--- src/rtl/seg7_scan_decoder.sv ---
`default_nettype none
// =============================================================================
// seg7_scan_decoder
//   Recovers BCD digits from a multiplexed, active-low 8-digit 7-segment bus.
// Revision: 1.0
// =============================================================================
module seg7_scan_decoder #(
    parameter int STABLE_CYCLES = 4
) (
    input  logic        clk,
    input  logic        rst_n,
    input  logic [7:0]  iAn,
    input  logic [6:0]  iSeg,
    output logic [31:0] oDigits,
    output logic [7:0]  oValid,
    output logic        oUpdate,
    output logic        oFrameDone
);

    typedef enum logic [1:0] {
        IDLE  = 2'd0,
        TRACK = 2'd1,
        HOLD  = 2'd2
    } state_t;

    localparam logic [3:0]  STABLE_CNT = 4'(STABLE_CYCLES);
    localparam logic [14:0] PAIR_RST   = {8'hFF, 7'h7F};

    state_t      state_q;
    logic [14:0] pair_q;
    logic [3:0]  count_q, count_d;
    logic [7:0]  seen_q, seen_d;
    logic [31:0] digits_q;
    logic [7:0]  valid_q;
    logic        update_q;
    logic        frame_q;

    logic [14:0] w_pair;
    logic        w_single;
    logic [2:0]  w_pos;
    logic [3:0]  w_zeros;
    logic [3:0]  w_dec_val;
    logic        w_dec_legal;
    logic        w_frame_full;

    assign w_pair = {iAn, iSeg};

    always_comb begin
        w_zeros = 4'd0;
        w_pos   = 3'd0;
        for (int i = 0; i < 8; i++) begin
            if (!iAn[i]) begin
                w_zeros = w_zeros + 4'd1;
                w_pos   = 3'(i);
            end
        end
    end

    assign w_single = (w_zeros == 4'd1);

    always_comb begin
        w_dec_legal = 1'b1;
        case (iSeg)
            7'b1000000: w_dec_val = 4'd0;
            7'b1111001: w_dec_val = 4'd1;
            7'b0100100: w_dec_val = 4'd2;
            7'b0110000: w_dec_val = 4'd3;
            7'b0011001: w_dec_val = 4'd4;
            7'b0010010: w_dec_val = 4'd5;
            7'b0000010: w_dec_val = 4'd6;
            7'b1111000: w_dec_val = 4'd7;
            7'b0000000: w_dec_val = 4'd8;
            7'b0010000: w_dec_val = 4'd9;
            default: begin
                w_dec_val   = 4'hF;
                w_dec_legal = 1'b0;
            end
        endcase
    end

    // Run length of identical single-select samples, saturating at the threshold
    always_comb begin
        if (w_single && (w_pair == pair_q)) begin
            count_d = (count_q >= STABLE_CNT) ? STABLE_CNT : count_q + 4'd1;
        end else begin
            count_d = w_single ? 4'd1 : 4'd0;
        end
    end

    assign seen_d       = seen_q | (8'd1 << w_pos);
    assign w_frame_full = (seen_d == 8'hFF);

    always_ff @(posedge clk) begin
        if (!rst_n) begin
            state_q  <= IDLE;
            pair_q   <= PAIR_RST;
            count_q  <= 4'd0;
            seen_q   <= 8'd0;
            digits_q <= 32'hFFFF_FFFF;
            valid_q  <= 8'd0;
            update_q <= 1'b0;
            frame_q  <= 1'b0;
        end else begin
            pair_q   <= w_pair;
            count_q  <= count_d;
            update_q <= 1'b0;
            frame_q  <= 1'b0;
            case (state_q)
                IDLE: begin
                    if (w_single) state_q <= TRACK;
                end
                TRACK: begin
                    if (!w_single) begin
                        state_q <= IDLE;
                    end else if (count_d == STABLE_CNT) begin
                        state_q                      <= HOLD;
                        digits_q[{w_pos, 2'b00} +: 4] <= w_dec_val;
                        valid_q[w_pos]               <= w_dec_legal;
                        update_q                     <= 1'b1;
                        frame_q                      <= w_frame_full;
                        seen_q                       <= w_frame_full ? 8'd0 : seen_d;
                    end
                end
                HOLD: begin
                    if (!w_single) begin
                        state_q <= IDLE;
                    end else if (w_pair != pair_q) begin
                        state_q <= TRACK;
                    end
                end
                default: state_q <= IDLE;
            endcase
        end
    end

    assign oDigits    = digits_q;
    assign oValid     = valid_q;
    assign oUpdate    = update_q;
    assign oFrameDone = frame_q;

endmodule
`default_nettype wire

--- config.mk ---
export PLATFORM = ihp-sg13g2
export DESIGN_NAME = seg7_scan_decoder
export DESIGN_NICKNAME = d
export VERILOG_FILES = /design/src/rtl/seg7_scan_decoder.sv
export SDC_FILE = /design/constraint.sdc
export NUM_CORES = 1
export LEC_CHECK = 0
export BUFFER_PORTS_ARGS = -buffer_cell sg13g2_buf_4
export CORE_MARGIN = 24
export CORE_UTILIZATION = 44
export CTS_BUF_LIST = sg13g2_buf_8
export DETAILED_ROUTE_END_ITERATION = 12
export GPL_ROUTABILITY_DRIVEN = 0
export PLACE_DENSITY = 0.66
export SYNTH_ARGS = -nofsm -noshare
export SYNTH_HDL_FRONTEND = slang
export SYNTH_SLANG_ARGS = --single-unit
--- constraint.sdc ---
create_clock -name clk -period 2.3 [get_ports clk]
set_clock_uncertainty 0.05 [all_clocks]
set_input_delay 0.69 -clock clk [delete_from_list [all_inputs] [get_ports clk]]
set_output_delay 0.69 -clock clk [all_outputs]
set_load 0.1 [all_outputs]
After elaboration in Yosys (flattened, before gate mapping)

Cells that the tools add are included.

Bitwise gates (word level): 1
Reduce and logical (&&, ||, !) cells: 9
Add/sub/neg operators: 9
$lt $le $gt $ge: 3
Multiplexer cells: 32
Shifts and indexed selects: 3
Equal/unequal tests: 19

Operators with widths:

| operator               | number |
|---|---|
| $pmux 4 s10            | 1 |
| $mux 4                 | 9 |
| $add 4x1->4 const B    | 8 |
| $bwmux 32              | 1 |
| $shift 4x7->32 const A | 1 |
| $shiftx 4x7->32        | 1 |
| $eq 7x5->1 const B     | 3 |
| $eq 7x7->1 const B     | 3 |
| $mux 3                 | 6 |
| $eq 15x15->1           | 1 |
| $ne 15x15->1           | 1 |
| $eq 7x6->1 const B     | 2 |
| $mux 2                 | 5 |
| $reduce_or 10->1       | 1 |
| $reduce_and 3->1       | 3 |
| $bwmux 8               | 1 |
| $eq 8x8->1 const B     | 1 |
| $mux 8                 | 1 |
| $or 8x8->8             | 1 |
| $shl 1x3->8 const A    | 1 |
| $eq 7x2->1 const B     | 1 |
| $logic_not 7->1        | 1 |
| $neg 5->7              | 1 |
| $mux 1                 | 6 |
| other kinds (14)       | 16 |

Register bits after elaboration: 71
Input port bits: 17
Word-level logic and storage cells: 84

Longest topological paths before layout

Gate-level depths: netlist of the first run.

Depth after elaboration: 22
Gate-level depth with buffers: 8
Mapped depth without buffers: 6

Worst setup path after synthesis of the first run

No wires, ideal clock.

Kind: input port to flip-flop
From: in iAn[7]
To: reg digits_q[30] (netlist: oDigits[30])
Path buffers: 2
Stages on the path: 8
Arrival: 1.882 ns
Slack: 0.245 ns
Cell sequence: buf_8 -> xor2_1 -> nor4_2 -> nand4_1 -> nor4_1 -> and2_1 -> buf_2 -> mux2_1

Word-level cells in the longest chain between the ends: 6
Elaborated cells on any way between the ends: 13
Those cells by class: add/sub: 1; eq/ne: 3; shift: 2; mux: 5; reduce/logical: 2

Ends and longest elaborated chain:

| item                                                              | RTL line | text |
|---|---|---|
| from (decl)                                                       | 12       | `input logic [7:0] iAn,` |
| parallel branches: the longest is 6 deep, another holds $neg 5->7 | n/a      |  |
| to (signal, indexed assignment)                                   | 117      | `digits_q[{w_pos, 2'b00} +: 4] <= w_dec_val;` |
| to (decl)                                                         | 33       | `logic [31:0] digits_q;` |

Several ways; the timed one is not identified.
A chain may end at the register's enable or synchronous reset.

Worst setup path in the final report of the first run

From: in iAn[1]
To: reg digits_q[15] (netlist: oDigits[15])

Word-level cells in the longest chain between the ends: 18
Elaborated cells on any way between the ends: 31
Those cells by class: add/sub: 7; eq/ne: 3; shift: 2; mux: 17; reduce/logical: 2

Ends and longest elaborated chain:

| item                                        | RTL line | text |
|---|---|---|
| $mux 4                                      | 52       | `if (!iAn[i]) begin` |
| $add 4x1->4                                 | 53       | `w_zeros = w_zeros + 4'd1;` |
| $mux 4                                      | 52       |  |
| $add 4x1->4                                 | 53       |  |
| $mux 4                                      | 52       |  |
| $add 4x1->4                                 | 53       |  |
| $mux 4                                      | 52       |  |
| $add 4x1->4                                 | 53       |  |
| [... 2 more ...]                            | n/a      |  |
| $mux 4                                      | 52       |  |
| $add 4x1->4                                 | 53       |  |
| $mux 4                                      | 52       |  |
| $eq 4x1->1                                  | 59       | `assign w_single = (w_zeros == 4'd1);` |
| $mux 1 or $logic_and 1x1->1 (tied branches) | 86, 83   |  |
| $mux 4                                      | 83       | `if (w_single && (w_pair == pair_q)) begin` |
| $eq 4x3->1                                  | 115      | `end else if (count_d == STABLE_CNT) begin` |
| $reduce_and 3->1 (no source line)           | n/a      |  |

Parallel ways exist; a longest one is shown, timed or not.

==> reports/qor.txt, run 1 <==
Status: finished, violations left
Failing checks: fanout limit
Die Ht: 170 µm
Via count: 3071
RSZ-0062 raised after global routing: false
Initial Utilization: 45.9%
Max_slew headroom: 88.5%
WL Metal4: 236 µm
Largest net degree at the start of global routing: 17
Starting DRC count in detailed routing: 220
Core Rows: 31
Cts repair resizes: 0
Setup Buffers After CTS: 0
Vias per cell: 5.56
Min-delay worst type: reg2reg
Die X: 170 µm
CTS tree: built
Critical path type: in2reg
Grt total ovfl: 0
Initial antenna violation count: 0
Worst IR Drop VDD: 0.00558 V
N_diodes: 0
Static leakage power: 402 nW
Die ar.: 28900 µm²
Pwr Density: 309 nW/µm²
Final Hold Fails: 0
Synth top cells by count: dfrbpq_1 (70), nand2b_1 (40), nand2_1 (35), nand3_1 (35), o21ai_1 (20)
Critical path arrival: 2.07 ns
Port bufs: 58
Core area: 14200 µm²
Deepest clock path buffer count: 2
Pins over their fanout limit: 1
Number of global-route vias before repair: 3174
Top cells by area, synth: dfrbpq_1 (52%), nand2b_1 (5.6%), nand3_1 (4.9%), nand2_1 (3.9%), mux2_1 (3.1%)
Cell Area, Synth: 6530 µm²
CP endpoint kind: flip-flop
Most common cell in the netlist: dfrbpq_1
Flop and latch count out of synthesis: 70
Reg2reg setup slack: 0.65 ns
Post-synthesis cell type count: 33
Mapped Cells: 382
Fin. max-slew vios: 0
# DRC: 0
Fin Setup TNS: 0 ns
Tap Cells: 0
H-Tree Depth: 4
Synthesis warning total: 1
Tot GR Track Use: 6.57%
Detail Route Metal3 WL: 5.73 mm
Syn Area/Cell: 17.1 µm²
Metal2 Wirelength: 7.30 mm
DP HPWL: 10.7 mm
CTS Buf Count: 17
Least-Margin Pin Slew: 0.289 ns
Clock-pin slew on the worst setup and hold paths: 0.03 ns
DR WL/cell: 24.0 µm
Post-route ant nets: 0
Maxcap violations: 0
Final #Nets: 561
Maximum clock frequency: 495 MHz
Tot Pwr: 2.60 mW
Crit Path Max Fanout: 8
CP Launch Type: input port
Register area share after synthesis: 52.5%
Root Driver: buf_8
WL final: 13.3 mm
Clock tree sinks: 70
Yosys top cell by area: dfrbpq_1
Fraction of layout cells with a size suffix above 1: 15.2%
First drt pass iteration count: 4
Fin crit period: 2.02 ns
Ports: 59
CP required: 2.35 ns
Area Growth Syn to Fin: 28.4%
# setup viols final: 0
Hold Buf Count CTS: 0
Tcrit/Tclk final: 87.9%
Post-synth top flop: dfrbpq_1
First-pass GRT wire length: 21.0 mm
Clk Latency, worst-skew pair: 0.23 ns
Fillers: 820
Share of the synthesized area in the top cell type: 52.5%
-- cells by family (layout without fill, tap and decap cells) --
kind of cell	Yosys count	in the layout	share of synthesized area [%]
flops	70	70	52.5
other cells	1	70	0.111
buf+inv	32	133	4.25
xor+xnor	20	20	4.44
simple gates	201	201	28.5
mux	11	11	3.05
compound gates	47	47	7.11
-- per-stage QoR --
stage / cell area (µm²) / std cells / utilization, % / hold WS [ns] / setup slack, ns
finish: 8390 / 552 / 59.0 / 0.240 / 0.279
global route: 8390 / 552 / 59.0 / 0.261 / 0.202
CTS: 8390 / 552 / 59.0 / 0.241 / 0.311
detailed placement: 7940 / 525 / 55.8 / 0.232 / 0.0778
global placement: 7940 / 525 / 55.8 / 0.225 / 0.0796
floorplan: 7030 / 451 / - / 0.212 / 0.245
-- sequential cells by signal, summed over array words and instances (netlist names) --
signal,count
count_q,3
oDigits,32
oFrameDone,1
oUpdate,1
oValid,8
pair_q,15
seen_q,8
state_q,2
-- power breakdown --
group          internal, mW  switching, mW
logic                0.0522         0.0867
registers              1.56        0.00367
clock network         0.550          0.343
-- layout by cell type, fill, tap and decap left out, types with 4 or more instances in the layout --
cell type  count
nor2b_1        6
buf_1         32
and4_1         6
nand2_1       35
nor3_1        15
inv_1         21
and2_1        10
nor2_1        16
nand4_1       14
buf_4         58
xnor2_1        7
nand2b_1      40
dfrbpq_1      70
mux2_1        11
a221oi_1       4
buf_2          5
nor4_1         6
buf_8         17
a21oi_1       17
o21ai_1       20
xor2_1        13
tiehi         70
nand3_1       35
or2_1          6
-- worst paths after layout --
kind	startpoint	endpoint	cells past startpoint
setup / recovery	iAn[1]	oDigits[15]	8
hold / removal	count_q[2]	count_q[1]	1
setup reg to reg	pair_q[1]	oDigits[15]	7
hold reg to reg	count_q[2]	count_q[1]	1
-- per-layer routing --
layer | vias up | GRT usage (%) | share of wire [%]
Metal1 | 1643 | - | -
Metal2 | 1381 | 16.9 | 55
Metal3 | 47 | 10.1 | 43
Metal4 | 0 | 0 | 1.8
Metal5 | - | 0 | 0
-- worst max-delay path, stage by stage --
cell and delay (ns):
buf_4 0.08, xor2_1 0.10, nor4_1 0.27, nand2_1 0.23
nor4_1 0.30, buf_1 0.22, nand2b_1 0.11, nand3_1 0.07
-- cell type report --
type / count / area, µm² / area share (%)
clock inverters: 10 / 54.4 / 0.649
multi-input cells: 279 / 2820 / 33.6
repair buffers: 95 / 1120 / 13.3
flip-flops and latches: 70 / 3430 / 40.9
clock buffers: 17 / 401 / 4.78
inverters: 11 / 59.9 / 0.714
tie cells: 70 / 508 / 6.05
(Power assumes the default switching activity.)
==> inputs of run 2 (changes only) <==
PLACE_DENSITY = not set   (was 0.66)
PLACE_DENSITY_LB_ADDON = 0.08   (was not set)
==> run 2 against run 1 <==
The run still ends with fanout limit unresolved. Count of clock-buffer cells in the layout unchanged. Combinational power about the same. Critical path depth unchanged. Setup slack worse by 0.014 ns. Sequential cell count unchanged. Sequential share of layout area about the same. Maximum frequency down 0.69%. Largest cell class unchanged. Highest routed layer is now Metal5. Critical path type unchanged. Die area unchanged. Design area about the same. Power about the same. Non-clock buffer count down 2. Global-route usage down 0.086 points.
==> reports/qor.txt, run 2 (synthesis gave the netlist of run 1 again) <==
Metal4 Resource Use GR: 0% (unchanged)
GRT Metal3 Usage: 10.3% (was 10.1%)
Internal power: 2.16 mW (about the same)
CP required: 2.36 ns (was 2.35 ns)
# setup viols final: 0 (unchanged)
Max reg flops: 32 (unchanged)
Fin crit period: 2.03 ns (was 2.02 ns)
Via count: 3056 (was 3071)
Final #Nets: 559 (was 561)
# DRC: 0 (unchanged)
Most frequent cells in the layout: dfrbpq_1 (70), tiehi (70), buf_4 (59), nand2b_1 (40) (was dfrbpq_1 (70), tiehi (70), buf_4 (58), nand2b_1 (40))
Maximum clock frequency: 491 MHz (was 495 MHz)
Switching pwr: 0.433 mW (about the same)
N_diodes: 0 (unchanged)
Fillers: 781 (was 820)
WL final: 13.3 mm (about the same)
Hold Buf Count CTS: 0 (unchanged)
Post-route ant nets: 0 (unchanged)
Pwr Density: 309 nW/µm² (about the same)
Area Growth Syn to Fin: 28.5% (was 28.4%)
Clock tree sinks: 70 (unchanged)
Fin. max-slew vios: 0 (unchanged)
Static leakage power: 410 nW (was 402 nW)
DR WL/cell: 24.1 µm (was 24.0 µm)
Largest net degree at the start of global routing: 17 (unchanged)
Die X: 170 µm (unchanged)
Worst IR Drop VDD: 0.00661 V (was 0.00558 V)
Starting DRC count in detailed routing: 119 (was 220)
Critical Path Max Stage Delay: 0.28 ns (was 0.30 ns)
Ports: 59 (unchanged)
Crit Path Max Fanout: 8 (unchanged)
Pins over their fanout limit: 1 (unchanged)
Family with the most delay on the worst path: simple AND/OR/NAND/NOR gates (unchanged)
GRT busiest layer: Metal2 (unchanged)
Detail Route Metal3 WL: 5.92 mm (was 5.73 mm)
RSZ-0062 raised after global routing: false (unchanged)
Clk Latency, worst-skew pair: 0.22 ns (was 0.23 ns)
Reg power frac: 60.3% (about the same)
DP HPWL: 10.5 mm (was 10.7 mm)
Grt total ovfl: 0 (unchanged)
Least-Margin Pin Slew: 0.343 ns (was 0.289 ns)
CTS Buf Count: 17 (unchanged)
H-Tree Depth: 4 (unchanged)
First-pass GRT wire length: 21.0 mm (about the same)
Maxcap violations: 0 (unchanged)
Cell Chain, Critical Path: buf_4 > xor2_1 > nor4_2 > nand4_1 > buf_1 > nor4_1 > and2_1 > mux2_1 (was buf_4 > xor2_1 > nor4_1 > nand2_1 > nor4_1 > buf_1 > nand2b_1 > nand3_1)
Fin Setup TNS: 0 ns (unchanged)
CP Buf/Inv Count: 2 (unchanged)
Setup Buffers After CTS: 0 (unchanged)
Status: finished, violations left (unchanged)
Tap Cells: 0 (unchanged)
Core Rows: 31 (unchanged)
Cts repair resizes: 0 (unchanged)
Critical path type: in2reg (unchanged)
Deepest clock path buffer count: 2 (unchanged)
Port bufs: 58 (unchanged)
Post-layout util: 59.0% (about the same)
Core area: 14200 µm² (unchanged)
WL Metal4: 185 µm (was 236 µm)
Sw Ratio: 16.7% (about the same)
Die Ht: 170 µm (unchanged)
Max_slew headroom: 86.3% (was 88.5%)
Final Hold Fails: 0 (unchanged)
Clock-pin slew on the worst setup and hold paths: 0.03 ns (about the same)
Number of global-route vias before repair: 3167 (was 3174)
CP endpoint kind: flip-flop (unchanged)
Initial antenna violation count: 0 (unchanged)
Tot GR Track Use: 6.48% (was 6.57%)
Combinational fraction of design power: 5.3% (was 5.4%)
CTS tree: built (unchanged)
Initial Utilization: 45.9% (unchanged)
Fraction of layout cells with a size suffix above 1: 15.1% (was 15.2%)
First drt pass iteration count: 4 (unchanged)
Critical path arrival: 2.09 ns (was 2.07 ns)
Die ar.: 28900 µm² (unchanged)
CP max-delay cell: nor4_1 (unchanged)
Min-delay worst type: reg2reg (unchanged)
CP Launch Type: input port (unchanged)
Tcrit/Tclk final: 88.5% (was 87.9%)
Failing checks: fanout limit (unchanged)
Vias per cell: 5.56 (about the same)
GR Util Metal2: 16.2% (was 16.9%)
Metal2 Wirelength: 7.16 mm (was 7.30 mm)
Root Driver: buf_8 (unchanged)
Clock power share: 34.4% (about the same)
==> run 2: changes by cell type in the layout (fill, tap and decap cells not counted), sizes merged <==
cell / before / now
buf: 112 / 110
==> run 2: stage by stage <==
stage | hold slack [ns] | setup slack [ns] | cells | cell area, µm² | power (mW)
floorplan | 0.212 | 0.245 | 451 | 7030 | 1.67
global placement | 0.226 | 0.0429 | 523 | 7940 | 1.71
detailed placement | 0.238 | 0.0591 | 523 | 7940 | 1.71
CTS | 0.244 | 0.304 | 550 | 8400 | 2.62
global route | 0.257 | 0.184 | 550 | 8400 | 2.69
finish | 0.241 | 0.265 | 550 | 8400 | 2.60
==> run 2: cell type report <==
class | count | area, µm² | area share (%)
multi-input combinational | 279 | 2820 | 33.6
sequential | 70 | 3430 | 40.8
clock inverter | 10 | 54.4 | 0.648
timing repair buffer | 93 | 1120 | 13.4
inverter | 11 | 59.9 | 0.713
clock buffer | 17 | 401 | 4.78
tie | 70 | 508 | 6.05
==> run 2: power groups by stage <==
stage	logic (mW)	clock network [mW]	registers, mW
2_1_floorplan	0.0891	0	1.58
3_3_place_gp	0.135	0	1.58
3_5_place_dp	0.136	0	1.58
4_1_cts	0.136	0.920	1.56
5_1_grt	0.155	0.968	1.56
6_report	0.138	0.894	1.57
==> run 2: path summary, 6_finish.rpt <==
check | from | to | slack (ns) | cells after the start
worst max-delay path | iSeg[6] | oDigits[29] | 0.27 | 8
worst min-delay path | count_q[2] | count_q[1] | 0.24 | 1
worst max register to register | count_q[0] | oDigits[29] | 0.64 | 6
worst min register to register | count_q[2] | count_q[1] | 0.24 | 1
==> run 2: worst register-to-register path, delay by kind of cell, from the launching register on <==
| kind | cells | stage delay [ns] |
|---|---|---|
| AO/OA/AOI/OAI | 1 | 0.10 |
| flip-flops | 1 | 0.21 |
| multiplexers | 1 | 0.20 |
| AND/OR/NAND/NOR | 4 | 0.98 |
==> run 2: layer usage <==
metal	vias up	share of wire [%]
Metal2	1368	54
Metal3	45	45
Metal5	-	0.023
Metal4	2	1.4
Metal1	1641	-
==> inputs of run 3 (changes only) <==
clock period = 1.7 ns   (was 2.3 ns; I/O delays follow)
==> run 3 against run 2 <==
Design area is 11% higher. First-iteration DRC count is 76% higher. Die area stayed put. Sequential cell count stayed put. Critical path type unchanged. Critical endpoint is now oDigits[25]. The run still ends with fanout limit unresolved. Critical path depth is 1 higher.
==> reports/qor.txt, run 3 (synthesis gave the netlist of run 1 again) <==
RSZ-0062 raised after global routing: true (was false)
N_diodes: 0 (unchanged)
# setup viols final: 0 (unchanged)
Pwr Density: 382 nW/µm² (was 309 nW/µm²)
Final Hold Fails: 0 (unchanged)
Setup ws final: 0.0557 ns (was 0.265 ns)
Fin crit period: 1.64 ns
Tap Cells: 0 (unchanged)
Least-Margin Pin Slew: 0.216 ns (was 0.343 ns)
Worst IR Drop VDD: 0.00859 V (was 0.00661 V)
DP HPWL: 11.4 mm (was 10.5 mm)
Final #Nets: 639 (was 559)
Max reg flops: 32 (unchanged)
WL Metal4: 420 µm (was 185 µm)
Core area: 14200 µm² (unchanged)
Cell Chain, Critical Path: buf_8 > xnor2_1 > xnor2_1 > nand4_1 > nor4_2 > buf_2 > buf_1 > nand3_1 > nand3_1 (was buf_4 > xor2_1 > nor4_2 > nand4_1 > buf_1 > nor4_1 > and2_1 > mux2_1)
DR WL/cell: 22.6 µm (was 24.1 µm)
CP max-delay cell: nand4_1 (was nor4_1)
Maximum clock frequency: 608 MHz
Area Growth Syn to Fin: 42.5% (was 28.5%)
Pins over their fanout limit: 1 (unchanged)
Deepest clock path buffer count: 2 (unchanged)
Hold Path Stages: 1 (unchanged)
Die ar.: 28900 µm² (unchanged)
Status: finished, violations left (unchanged)
Root Driver: buf_8 (unchanged)
Tot Pwr: 3.56 mW (was 2.60 mW)
CP Buf/Inv Count: 3 (was 2)
Hold Buf Count CTS: 0 (unchanged)
Most frequent cells in the layout: buf_1 (83), dfrbpq_1 (70), tiehi (70), buf_4 (61), nand2b_1 (39) (was dfrbpq_1 (70), tiehi (70), buf_4 (59), nand2b_1 (40))
Starting DRC count in detailed routing: 210 (was 119)
CP endpoint kind: flip-flop (unchanged)
Tcrit/Tclk final: 96.7%
# DRC: 0 (unchanged)
Die Ht: 170 µm (unchanged)
H-Tree Depth: 4 (unchanged)
Area occupied by multi-input gates: 2920 µm² (was 2820 µm²)
Number of global-route vias before repair: 3430 (was 3167)
WL final: 14.2 mm (was 13.3 mm)
Maxcap violations: 0 (unchanged)
Max_slew headroom: 91.4% (was 86.3%)
Critical Path Max Stage Delay: 0.22 ns (was 0.28 ns)
Crit Path Max Fanout: 5 (was 8)
Core Rows: 31 (unchanged)
Die X: 170 µm (unchanged)
Fin. max-slew vios: 0 (unchanged)
Ports: 59 (unchanged)
Cell depth of the worst setup path: 9 (was 8)
Post-route ant nets: 0 (unchanged)
Grt total ovfl: 0 (unchanged)
Worst reg-to-reg path cell count: 8 (was 6)
First drt pass iteration count: 4 (unchanged)
Static leakage power: 364 nW (was 410 nW)
Failing checks: fanout limit (unchanged)
Initial Utilization: 45.9% (unchanged)
Fillers: 757 (was 781)
CTS Buf Count: 17 (unchanged)
Leading cell type in the layout, fill and taps excluded: buf_1
CP Launch Type: input port (unchanged)
CP required: 1.75 ns (was 2.36 ns)
Clk Latency, worst-skew pair: 0.22 ns (about the same)
FF+latch area: 3430 µm² (unchanged)
Detail Route Metal3 WL: 6.16 mm (was 5.92 mm)
CTS tree: built (unchanged)
Via count: 3301 (was 3056)
Largest net degree at the start of global routing: 17 (unchanged)
Min-delay worst type: reg2reg (unchanged)
Initial antenna violation count: 0 (unchanged)
Fraction of layout cells with a size suffix above 1: 20.2% (was 15.1%)
Critical path type: in2reg (unchanged)
Setup WS pre-CTS: -0.230 ns (was 0.0591 ns)
Clock-pin slew on the worst setup and hold paths: 0.03 ns (about the same)
First-pass GRT wire length: 22.6 mm (was 21.0 mm)
Vias per cell: 5.24 (was 5.56)
Critical path arrival: 1.70 ns (was 2.09 ns)
Clock tree sinks: 70 (unchanged)
Metal2 Wirelength: 7.65 mm (was 7.16 mm)
Tot GR Track Use: 6.88% (was 6.48%)
Port bufs: 58 (unchanged)
Family with the most delay on the worst path: simple AND/OR/NAND/NOR gates (unchanged)
-- run 3: layout make-up --
cell class	instances	share of cell area, %
flip-flops and latches	70	36.8
inverters	11	0.643
clock inverters	10	0.585
repair buffers	173	20.8
tie cells	70	5.46
clock buffers	17	4.31
multi-input cells	279	31.3
-- run 3: final timing paths --
check                   from     endpoint  slack, ns
setup / recovery      iAn[0]  oDigits[25]       0.06
hold / removal    count_q[2]   count_q[1]       0.24
hold reg to reg   count_q[2]   count_q[1]       0.24
setup reg to reg   pair_q[6]    seen_q[1]       0.23
-- run 3: stage by stage --
step | cells | TNS (ns) | area [µm²] | hold WS [ns] | util, %
after global routing | 630 | -0.194 | 9310 | 0.259 | 65.4
after global placement | 594 | -6.90 | 8660 | 0.227 | 60.9
after floorplan | 451 | -2.26 | 7140 | 0.212 | -
final | 630 | 0 | 9310 | 0.235 | 65.4
after detailed placement | 594 | -8.27 | 8660 | 0.233 | 60.9
after CTS | 621 | 0 | 9120 | 0.240 | 64.1
-- run 3: power breakdown --
group          internal (mW)  switching, mW
clock                  0.744          0.460
combinational          0.104          0.130
sequential              2.11        0.00510
total                   2.96          0.595
-- run 3: routing by layer --
layer / track usage, % / part of all wire [%]
Metal5: 0 / 0
Metal4: 0.219 / 3.0
Metal2: 17.3 / 54
Metal3: 10.7 / 43
-- run 3: repair_timing --
action	in CTS	in global routing
resized for setup	0	13
setup endpoints to repair	0	34
setup buffers	0	9
